===== src/rtl/ring_phase_monitor.sv =====
// ring_phase_monitor
// Checks and decodes the 4-bit one-hot ring counter output. Each valid cycle it
// confirms the vector is one-hot and has rotated one place left. After
// LOCK_CYCLES correct rotations it locks. While locked it reports the phase,
// counts completed revolutions and flags rotation faults.
//
// Parameters
//   LOCK_CYCLES : consecutive correct rotations needed to lock (1..15)
//   REV_W       : revolution counter width (wraps)
//   ERR_W       : error counter width (saturates)
// Ports
//   clk        in   rising-edge clock
//   reset      in   synchronous active-high reset
//   ring_in    in   one-hot vector from the ring counter
//   in_valid   in   ring_in is sampled only when high
//   clr_fault  in   clears the sticky fault flag
//   locked     out  monitor is locked to a correct rotation
//   phase      out  index of the last accepted sample, 0 when not locked
//   rev_pulse  out  one-cycle pulse per completed revolution while locked
//   rev_cnt    out  revolution count
//   err_pulse  out  one-cycle pulse per rotation fault while locked
//   err_cnt    out  fault count
//   fault      out  sticky fault flag
module ring_phase_monitor #(
    parameter int LOCK_CYCLES = 4,
    parameter int REV_W       = 8,
    parameter int ERR_W       = 4
) (
    input  logic             clk,
    input  logic             reset,
    input  logic [3:0]       ring_in,
    input  logic             in_valid,
    input  logic             clr_fault,
    output logic             locked,
    output logic [1:0]       phase,
    output logic             rev_pulse,
    output logic [REV_W-1:0] rev_cnt,
    output logic             err_pulse,
    output logic [ERR_W-1:0] err_cnt,
    output logic             fault
);

    localparam logic [0:0]       ST_ACQUIRE = 1'b0;
    localparam logic [0:0]       ST_LOCKED  = 1'b1;
    localparam logic [3:0]       LOCK_TGT   = 4'(LOCK_CYCLES);
    localparam logic [3:0]       PHASE0     = 4'b0001;
    localparam logic [REV_W-1:0] REV_ONE    = REV_W'(1'b1);
    localparam logic [ERR_W-1:0] ERR_ONE    = ERR_W'(1'b1);
    localparam logic [ERR_W-1:0] ERR_MAX    = {ERR_W{1'b1}};

    // Expected successor of a ring value: one place left, bit 3 wraps to bit 0.
    function automatic logic [3:0] rot_left(input logic [3:0] v);
        return {v[2:0], v[3]};
    endfunction

    // A sample is legal only with exactly one bit set.
    function automatic logic is_onehot(input logic [3:0] v);
        logic r;
        case (v)
            4'b0001, 4'b0010, 4'b0100, 4'b1000: r = 1'b1;
            default:                            r = 1'b0;
        endcase
        return r;
    endfunction

    // Bit position of a one-hot value; only meaningful for legal values.
    function automatic logic [1:0] onehot_idx(input logic [3:0] v);
        logic [1:0] r;
        case (v)
            4'b0010: r = 2'd1;
            4'b0100: r = 2'd2;
            4'b1000: r = 2'd3;
            default: r = 2'd0;
        endcase
        return r;
    endfunction

    logic [0:0]       state_r,     state_s;
    logic [3:0]       prev_r,      prev_s;
    logic             have_prev_r, have_prev_s;
    logic [3:0]       lock_cnt_r,  lock_cnt_s;
    logic             locked_r,    locked_s;
    logic [1:0]       phase_r,     phase_s;
    logic             rev_pulse_r, rev_pulse_s;
    logic [REV_W-1:0] rev_cnt_r,   rev_cnt_s;
    logic             err_pulse_r, err_pulse_s;
    logic [ERR_W-1:0] err_cnt_r,   err_cnt_s;
    logic             fault_r,     fault_s;
    logic             legal_s;
    logic             match_s;
    logic             err_hit_s;
    logic [3:0]       lock_inc_s;

    // Next-state logic for the lock FSM, sample history, counters and flags.
    always_comb begin
        state_s     = state_r;
        prev_s      = prev_r;
        have_prev_s = have_prev_r;
        lock_cnt_s  = lock_cnt_r;
        rev_pulse_s = 1'b0;
        rev_cnt_s   = rev_cnt_r;
        err_pulse_s = 1'b0;
        err_cnt_s   = err_cnt_r;
        err_hit_s   = 1'b0;
        legal_s     = is_onehot(ring_in);
        // A match needs a real predecessor; with no history nothing can match.
        match_s     = have_prev_r && (ring_in == rot_left(prev_r));
        lock_inc_s  = lock_cnt_r + 4'd1;

        if (in_valid) begin
            case (state_r)
                ST_ACQUIRE: begin
                    if (!legal_s) begin
                        have_prev_s = 1'b0;
                        lock_cnt_s  = 4'd0;
                    end else if (match_s) begin
                        prev_s = ring_in;
                        if (lock_inc_s == LOCK_TGT) begin
                            // Locking never counts a revolution, even on 0001.
                            state_s    = ST_LOCKED;
                            lock_cnt_s = 4'd0;
                        end else begin
                            lock_cnt_s = lock_inc_s;
                        end
                    end else begin
                        prev_s      = ring_in;
                        have_prev_s = 1'b1;
                        lock_cnt_s  = 4'd0;
                    end
                end
                ST_LOCKED: begin
                    if (match_s) begin
                        prev_s = ring_in;
                        if (ring_in == PHASE0) begin
                            rev_pulse_s = 1'b1;
                            rev_cnt_s   = rev_cnt_r + REV_ONE;
                        end else begin
                            rev_pulse_s = 1'b0;
                        end
                    end else begin
                        err_hit_s  = 1'b1;
                        state_s    = ST_ACQUIRE;
                        lock_cnt_s = 4'd0;
                        if (legal_s) begin
                            prev_s      = ring_in;
                            have_prev_s = 1'b1;
                        end else begin
                            have_prev_s = 1'b0;
                        end
                    end
                end
                default: begin
                    state_s     = ST_ACQUIRE;
                    have_prev_s = 1'b0;
                    lock_cnt_s  = 4'd0;
                end
            endcase
        end else begin
            state_s = state_r;
        end

        if (err_hit_s) begin
            err_pulse_s = 1'b1;
            err_cnt_s   = (err_cnt_r == ERR_MAX) ? err_cnt_r : (err_cnt_r + ERR_ONE);
        end else begin
            err_pulse_s = 1'b0;
        end

        // A new fault outranks a simultaneous clear request.
        if (err_hit_s) begin
            fault_s = 1'b1;
        end else if (clr_fault) begin
            fault_s = 1'b0;
        end else begin
            fault_s = fault_r;
        end

        locked_s = (state_s == ST_LOCKED);
        phase_s  = locked_s ? onehot_idx(prev_s) : 2'd0;
    end

    // State and output registers with synchronous reset.
    always_ff @(posedge clk) begin
        if (reset) begin
            state_r     <= ST_ACQUIRE;
            prev_r      <= 4'd0;
            have_prev_r <= 1'b0;
            lock_cnt_r  <= 4'd0;
            locked_r    <= 1'b0;
            phase_r     <= 2'd0;
            rev_pulse_r <= 1'b0;
            rev_cnt_r   <= {REV_W{1'b0}};
            err_pulse_r <= 1'b0;
            err_cnt_r   <= {ERR_W{1'b0}};
            fault_r     <= 1'b0;
        end else begin
            state_r     <= state_s;
            prev_r      <= prev_s;
            have_prev_r <= have_prev_s;
            lock_cnt_r  <= lock_cnt_s;
            locked_r    <= locked_s;
            phase_r     <= phase_s;
            rev_pulse_r <= rev_pulse_s;
            rev_cnt_r   <= rev_cnt_s;
            err_pulse_r <= err_pulse_s;
            err_cnt_r   <= err_cnt_s;
            fault_r     <= fault_s;
        end
    end

    assign locked    = locked_r;
    assign phase     = phase_r;
    assign rev_pulse = rev_pulse_r;
    assign rev_cnt   = rev_cnt_r;
    assign err_pulse = err_pulse_r;
    assign err_cnt   = err_cnt_r;
    assign fault     = fault_r;

endmodule


===== config.mk =====
export PLATFORM = ihp-sg13g2
export DESIGN_NAME = ring_phase_monitor
export DESIGN_NICKNAME = d
export VERILOG_FILES = /design/src/rtl/ring_phase_monitor.sv
export SDC_FILE = /design/constraint.sdc
export NUM_CORES = 1
export LEC_CHECK = 0
export BUFFER_PORTS_ARGS = -buffer_cell sg13g2_buf_2
export CAP_MARGIN = 5
export CELL_PAD_IN_SITES_DETAIL_PLACEMENT = 0
export CELL_PAD_IN_SITES_GLOBAL_PLACEMENT = 2
export CORE_MARGIN = 20
export CORE_UTILIZATION = 38
export DETAILED_ROUTE_END_ITERATION = 16
export PLACE_DENSITY_LB_ADDON = 0.1
export SYNTH_ARGS = -nofsm -noshare
export SYNTH_HDL_FRONTEND = slang
export SYNTH_SLANG_ARGS = --single-unit

===== constraint.sdc =====
create_clock -name clk -period 1.8 [get_ports clk]
set_input_delay 0.36 -clock clk [delete_from_list [all_inputs] [get_ports clk]]
set_output_delay 0.36 -clock clk [all_outputs]
set_load 0.05 [all_outputs]

* Word-level counts from Yosys, hierarchy flattened
Index checks and enable logic that the tools add are counted.
** Operators by class
- Bitwise operators :: 5
- Eq/ne operators :: 12
- Reductions and logical operators :: 9
- $add $sub $neg :: 3
- Multiplexer cells :: 29
** Operators with widths (count)
- $mux 4 :: 7
- $mux 1 :: 17
- $pmux 4 s2 :: 2
- $eq 4x3->1 const B :: 3
- $eq 4x4->1 const B :: 3
- $add 4x1->4 const B :: 2
- $add 8x1->8 const B :: 1
- $eq 4x2->1 const B :: 2
- $reduce_or 4->1 :: 2
- $pmux 2 s3 :: 1
- $not 1->1 :: 5
- $eq 4x1->1 const B :: 1
- $eq 4x4->1 :: 1
- $pmux 1 s2 :: 2
- $reduce_and 2->1 :: 2
- $reduce_and 4->1 :: 1
- $ne 3x3->1 const B :: 1
- $reduce_and 3->1 :: 1
- $ne 2x2->1 const B :: 1
- $reduce_bool 2->1 :: 1
- $reduce_or 2->1 :: 1
- $logic_and 1x1->1 :: 1
** Storage, ports and cells
- Flip-flop bits (word level) :: 27
- Bits of input ports :: 8
- Word-level logic and storage cells :: 68

* Depth between registers and ports, before layout
Gate-level depths: netlist of run 1.
- Depth in word-level cells :: 9
- Depth in mapped cells :: 9
- Gate-level depth less buffers :: 6

* Least setup slack after synthesis of run 1
Ideal clock, no wire load.
- Path kind :: input port to flip-flop
- Start point :: input ring_in[2]
- End point :: register rev_cnt_r[5], in the netlist rev_cnt[5]
- Setup time :: 0.122 ns
- Path slack :: 0.337 ns
- Required time :: 1.678 ns
- Stages :: 9
- Data arrival time :: 1.341 ns
- Cells stage by stage :: buf_8 xnor2_1 and4_1 buf_8 and4_1 buf_8 nand4_1 xor2_1 nor2_1
** On the way
- Cells in the longest elaborated chain, start to end :: 3
- Elaborated cells on any way between the ends :: 4
** Ends and longest elaborated chain
- start, declared :: RTL line 31 : input logic [3:0] ring_in,
- $eq 4x4->1 :: RTL line 107 : match_s = have_prev_r && (ring_in == rot_left(prev_r));
- $logic_and 1x1->1 :: RTL line 107
- $reduce_and 4->1 (no line) *
- end signal, assigned :: RTL line 192 : rev_cnt_r <= {REV_W{1'b0}};
- end signal, assigned :: RTL line 204 : rev_cnt_r <= rev_cnt_s;
- end, declared :: RTL line 85 : logic [REV_W-1:0] rev_cnt_r, rev_cnt_s;
Mark *: on every way between the ends. The rest lies on a longest branch, timed or not.
A chain may end at the register's enable or synchronous reset.

==> results of run 1 <==
[kinds of logic (layout without fill, tap and decap cells)]
logic type	count (synthesis)	count (layout)	share of synthesized area
AOI/OAI and AO/OA	27	27	0.0927
muxes	1	1	0.00635
buffers and inverters	17	48	0.0825
and+or+nand+nor	83	83	0.272
other	1	27	0.00254
DFF	27	27	0.463
xor gates and xnor gates	16	16	0.0813
[cell usage in the layout, fill, tap and decap left out, drive strengths merged, types with 2 or more instances in the layout]
master / synthesis / layout
and2: 9 / 9
nor3: 11 / 11
nand4: 7 / 7
xnor2: 11 / 11
a21o: 2 / 2
tiehi: 1 / 27
a22oi: 4 / 4
nand2: 10 / 10
buf: 8 / 39
nor2: 17 / 17
dfrbpq: 27 / 27
inv: 8 / 9
and3: 2 / 2
and4: 3 / 3
nor2b: 5 / 5
xor2: 5 / 5
nand3: 6 / 6
a21oi: 11 / 11
nand2b: 5 / 5
o21ai: 9 / 9
or3: 2 / 2
nand3b: 5 / 5
[power groups by stage]
stage / clock network [mW] / logic, mW / registers, mW
2_1_floorplan: 0 / 0.0512 / 0.824
3_3_place_gp: 0 / 0.0575 / 0.824
3_5_place_dp: 0 / 0.0581 / 0.824
4_1_cts: 0.243 / 0.0584 / 0.812
5_1_grt: 0.267 / 0.0671 / 0.811
6_report: 0.229 / 0.0596 / 0.813
[worst min-delay path, cell delays in order, from the launching register on]
cell and delay, ns:
dfrbpq_1 0.18, nand2b_1 0.04, a21oi_1 0.05
[registers in the layout, summed over array words and instances, names as in the netlist]
register,cells
err_cnt,4
err_pulse,1
fault,1
have_prev_r,1
lock_cnt_r,4
locked,1
phase,2
prev_r,4
rev_cnt,8
rev_pulse,1
[routing by layer]
layer | track usage | part of all wire | vias to the layer above
Metal5 | 0 | 0 | -
Metal4 | 0 | 0.0098 | 0
Metal3 | 0.0673 | 0.42 | 18
Metal2 | 0.114 | 0.57 | 574
Metal1 | - | - | 697
[area by class of cell]
class	count	area share
Sequential cell	27	0.410
Multi-Input combinational cell	127	0.401
Timing Repair Buffer	34	0.0906
Tie cell	27	0.0608
Clock buffer	5	0.0225
Inverter	8	0.0135
Clock inverter	1	0.00169
[stage by stage]
stage,area (µm²),cells,worst slack [ns]
global route,3220,229,0.277
floorplan,3050,198,0.337
finish,3220,229,0.374
global placement,3150,223,0.199
detailed placement,3150,223,0.204
CTS,3220,229,0.385
[how the worst max path moves through the flow]
stage	cells after the start	start	slack, ns	end
6_report	6	locked	0.37	rev_cnt[7]
5_1_grt	6	locked	0.28	rev_cnt[7]
4_1_cts	6	locked	0.39	rev_cnt[7]
3_5_place_dp	8	ring_in[2]	0.20	rev_cnt[7]
3_3_place_gp	8	ring_in[2]	0.20	rev_cnt[7]
2_1_floorplan	9	ring_in[2]	0.34	rev_cnt[5]
==> impl_metrics.json, run 1 <==
{
  "p_leak_nw": 255,
  "ys_seq_area_frac": 0.463,
  "ir_worst_vdd_mv": 3.14,
  "min_path_cells": 2,
  "cts-resized-gates": 0,
  "netlist_area_mm2": 0.00286,
  "timing.rr.start": "locked",
  "firstDrtPassIters": 4,
  "postCtsSetupRepairBufs": 0,
  "htreeDepth": 2,
  "yosysTopAreaCell": "dfrbpq_1",
  "drv_cap": 0,
  "slowest_delay_ns": 0.29,
  "start_kind": "flop",
  "rsz0062_at_grt": "no",
  "finalHoldViolCount": 0,
  "antenna_found_initial": 0,
  "metal4_wirelength_um": 47,
  "dr_wl_metal3_mm": 2.03,
  "drt-metal2-wl_mm": 2.72,
  "cp.buffers_inverters": 0,
  "ys_top_cells_by_count": "27 x dfrbpq_1, 17 x nor2_1, 11 x a21oi_1, 11 x nor3_1, 11 x xnor2_1",
  "p_clk_frac": 0.208,
  "worstPathArrival_ns": 1.50,
  "tightestPinTransition_ns": 0.276,
  "crit_path_top_delay_cell": "and4_1",
  "cts_made_buffers": 5,
  "synth_cell_type_count": 30,
  "grt_pass1_vias": 1346,
  "clock_sinks": 27,
  "hp-class": "flop to flop",
  "setup_tns_ns": 0,
  "clk_pin_slew_ns": 0.05,
  "synthCells": 172,
  "p_sw_frac": 0.149,
  "holdWs_ns": 0.306,
  "drive_gt1_frac": 0.148,
  "synth_top_flop_cell": "dfrbpq_1",
  "setup_viol": 0,
  "grt.total_usage": 0.0439,
  "grt_max_degree": 9,
  "intPower_uw": 937,
  "synth-seq-cells": 27,
  "clkLatencyLatePin_ns": 0.20,
  "p_sw_uw": 164,
  "slew_headroom": 0.890,
  "core_mm2": 0.00719,
  "vias": 1289,
  "finish.net_count": 238,
  "fill_cells": 458,
  "totalWireLength_mm": 4.80,
  "antenna_left": 0,
  "fin_crit_ns": 1.43,
  "dp.final_hpwl_mm": 3.80,
  "well_tap_count": 0,
  "status": "complete, no violations",
  "criticalPathCategory": "flop to flop",
  "die_y_um": 127,
  "ys_top_cells_by_area": "dfrbpq_1 46%, xnor2_1 5.6%, nor2_1 4.3%",
  "period_share": 0.792,
  "drc": 0,
  "start_util": 0.398,
  "multi_input_area_mm2": 0.00129,
  "synth.avg_cell_area_um2": 16.6,
  "required_ns": 1.88,
  "power_frac_comb": 0.054,
  "die_w_um": 127,
  "hold_path_startpoint": "fault",
  "synth_top_area_share": 0.463,
  "critPathMostFrequentCell": "and4_1",
  "fin_worst_skew_ns": 0.00434,
  "clk_path_buf_depth": 2,
  "critical_path_peak_fanout": 8,
  "final_util": 0.449,
  "rows": 22,
  "yosysMostFrequentCell": "dfrbpq_1",
  "cts-root-buf": "buf_4",
  "synth_warnings": 1,
  "grt_pass1_wl_mm": 7.90,
  "grt_overflow": 0,
  "cts_tree": "built",
  "rrSetupSlack_ns": 0.37,
  "wire_per_inst_um": 20.9,
  "gp_routability_congestion": 0.491,
  "power_mw": 1.10,
  "seq_power_share": 0.738,
  "timing.fmax_mhz": 701,
  "path_cells": "and2_1 -> and4_1 -> and4_1 -> nand4_1 -> xor2_1 -> nor2_1",
  "regArea_mm2": 0.00132,
  "syn2layout_area_growth_pct": 12.8,
  "io-pin-count": 26,
  "critPathTopFamily": "simple AND/OR/NAND/NOR gates",
  "endpoint_kind": "flop",
  "slew_viol_final": 0,
  "power.density_cell_area_mw_per_mm2": 342,
  "min_to": "fault",
  "fanout_violations": 0,
  "reg2regPathDepth": 6,
  "ctsHoldBuffers": 0,
  "reg2reg_to": "rev_cnt[7]",
  "vias_per_cell": 5.63,
  "drtIter0Drc": 61,
  "io_buffers": 25,
  "dieArea_mm2": 0.0161,
  "diodes": 0
}
Power figures use the tool's default switching activity.
==> run 2: changes to the inputs <==
Settings changed: CORE_UTILIZATION 38 to 34.
Clock period 1.8 ns to 1.2 ns, I/O delays scaled along.
==> run 2 against run 1 <==
The flow now finishes with violations (negative setup slack). Count of clock-buffer cells in the layout increased by 2. Clock power increased by 61%. Critical endpoint is now phase[0]. Sequential power increased by 50%. Largest power group unchanged. Critical path type unchanged. Register-to-register slack got worse by 0.43 ns. Power increased by 54%. Non-clock buffer count increased by 41.
==> impl_metrics.json, run 2 (same netlist as run 1, synthesis figures left out) <==
{
  "status": "complete, but fails checks",
  "violations": "negative setup slack",
  "required_ns": 1.27,
  "vias_per_cell": 5.16,
  "power.density_cell_area_mw_per_mm2": 472,
  "clkLatencyLatePin_ns": 0.19,
  "drtIter0Drc": 106,
  "fill_cells": 526,
  "rsz0062_at_grt": "yes",
  "diodes": 0,
  "grt_pass1_vias": 1355,
  "finalHoldViolCount": 0,
  "grt_max_degree": 9,
  "holdWs_ns": 0.246,
  "drive_gt1_frac": 0.202,
  "finish.net_count": 279,
  "antenna_found_initial": 0,
  "totalWireLength_mm": 5.34,
  "vias": 1404,
  "firstDrtPassIters": 4,
  "power_mw": 1.70,
  "final_common_cell": "buf_1",
  "die_y_um": 132,
  "p_leak_nw": 276,
  "antenna_left": 0,
  "well_tap_count": 0,
  "fin_worst_skew_ns": 0.00635,
  "syn2layout_area_growth_pct": 26.0,
  "tightestPinTransition_ns": 0.214,
  "final_util": 0.454,
  "multi_input_area_mm2": 0.00134,
  "final_cell_mix": "45 x buf_1, 32 x buf_2, 27 x tiehi",
  "slew_headroom": 0.915,
  "ctsHoldBuffers": 0,
  "grt_pass1_wl_mm": 8.44,
  "slew_viol_final": 0,
  "fanout_violations": 0,
  "drc": 0,
  "setup_tns_ns": -0.213,
  "cts_made_buffers": 5,
  "regArea_mm2": 0.00133,
  "layout_setup_ws_ns": -0.0525,
  "ir_worst_vdd_mv": 2.80,
  "start_kind": "flop",
  "worstPathArrival_ns": 1.32,
  "fin_crit_ns": 1.25,
  "clk_path_buf_depth": 2,
  "cts-root-buf": "buf_4",
  "grt.total_usage": 0.0427,
  "dieArea_mm2": 0.0173,
  "rows": 23,
  "io-pin-count": 26,
  "start_util": 0.360,
  "grt_overflow": 0,
  "wire_per_inst_um": 19.6,
  "setup_viol": 6,
  "core_mm2": 0.00793,
  "drv_cap": 0,
  "die_w_um": 132,
  "criticalPathCategory": "flop to flop",
  "gp_routability_congestion": 0.489,
  "hp-class": "input port to flop",
  "largest_register_ffs": 8,
  "pre_cts_ws_ns": -0.239,
  "clock_sinks": 27,
  "io_buffers": 25,
  "period_share": 1.04,
  "dp.final_hpwl_mm": 4.14,
  "timing.fmax_mhz": 798,
  "critical_path_peak_fanout": 5,
  "htreeDepth": 2,
  "endpoint_kind": "flop",
  "clk_pin_slew_ns": 0.05,
  "cts_tree": "built"
}
==> run 2: what timing repair did <==
item / in CTS / in global routing
endpoints found under the setup margin: 10 / 21
setup buffers: 4 / 6
gates resized for setup: 4 / 12
pin swaps: 15 / 19
==> run 2: worst paths after layout <==
check            start  endpoint  slack (ns)  cells past startpoint
min reg2reg      fault     fault        0.31                      2
max          prev_r[0]  phase[0]       -0.05                      7
min          clr_fault     fault        0.25                      3
max reg2reg  prev_r[0]  phase[0]       -0.05                      7
==> run 2: through the flow <==
stage	std cells	cell area, µm²
2_1_floorplan	198	3050
3_3_place_gp	254	3380
3_5_place_dp	254	3380
4_1_cts	266	3520
5_1_grt	272	3600
6_report	272	3600
==> run 2: critical path: stages (launching register included) <==
cell and delay [ns]:
dfrbpq_1 0.20, xnor2_1 0.14, and4_1 0.21, buf_2 0.12, a21oi_1 0.07, a22oi_1 0.17, nand3b_1 0.14, nor2_2 0.08
==> run 2: power by group <==
part	switching (mW)	total (mW)	internal [mW]
Combinational	0.0672	0.113	0.0458
Sequential	0.00139	1.22	1.22
Clock	0.192	0.368	0.175
==> run 2: cell type report <==
cell class / instances / area share
clock buffer: 7 / 0.0242
tie: 27 / 0.0544
multi-input combinational: 127 / 0.371
sequential: 27 / 0.369
clock inverter: 1 / 0.00151
inverter: 8 / 0.0121
timing repair buffer: 75 / 0.167
==> run 2: metal layers <==
metal,GRT usage,wire length (µm)
Metal3,0.0617,2090
Metal4,0,157
Metal5,0,0
Metal2,0.116,3090
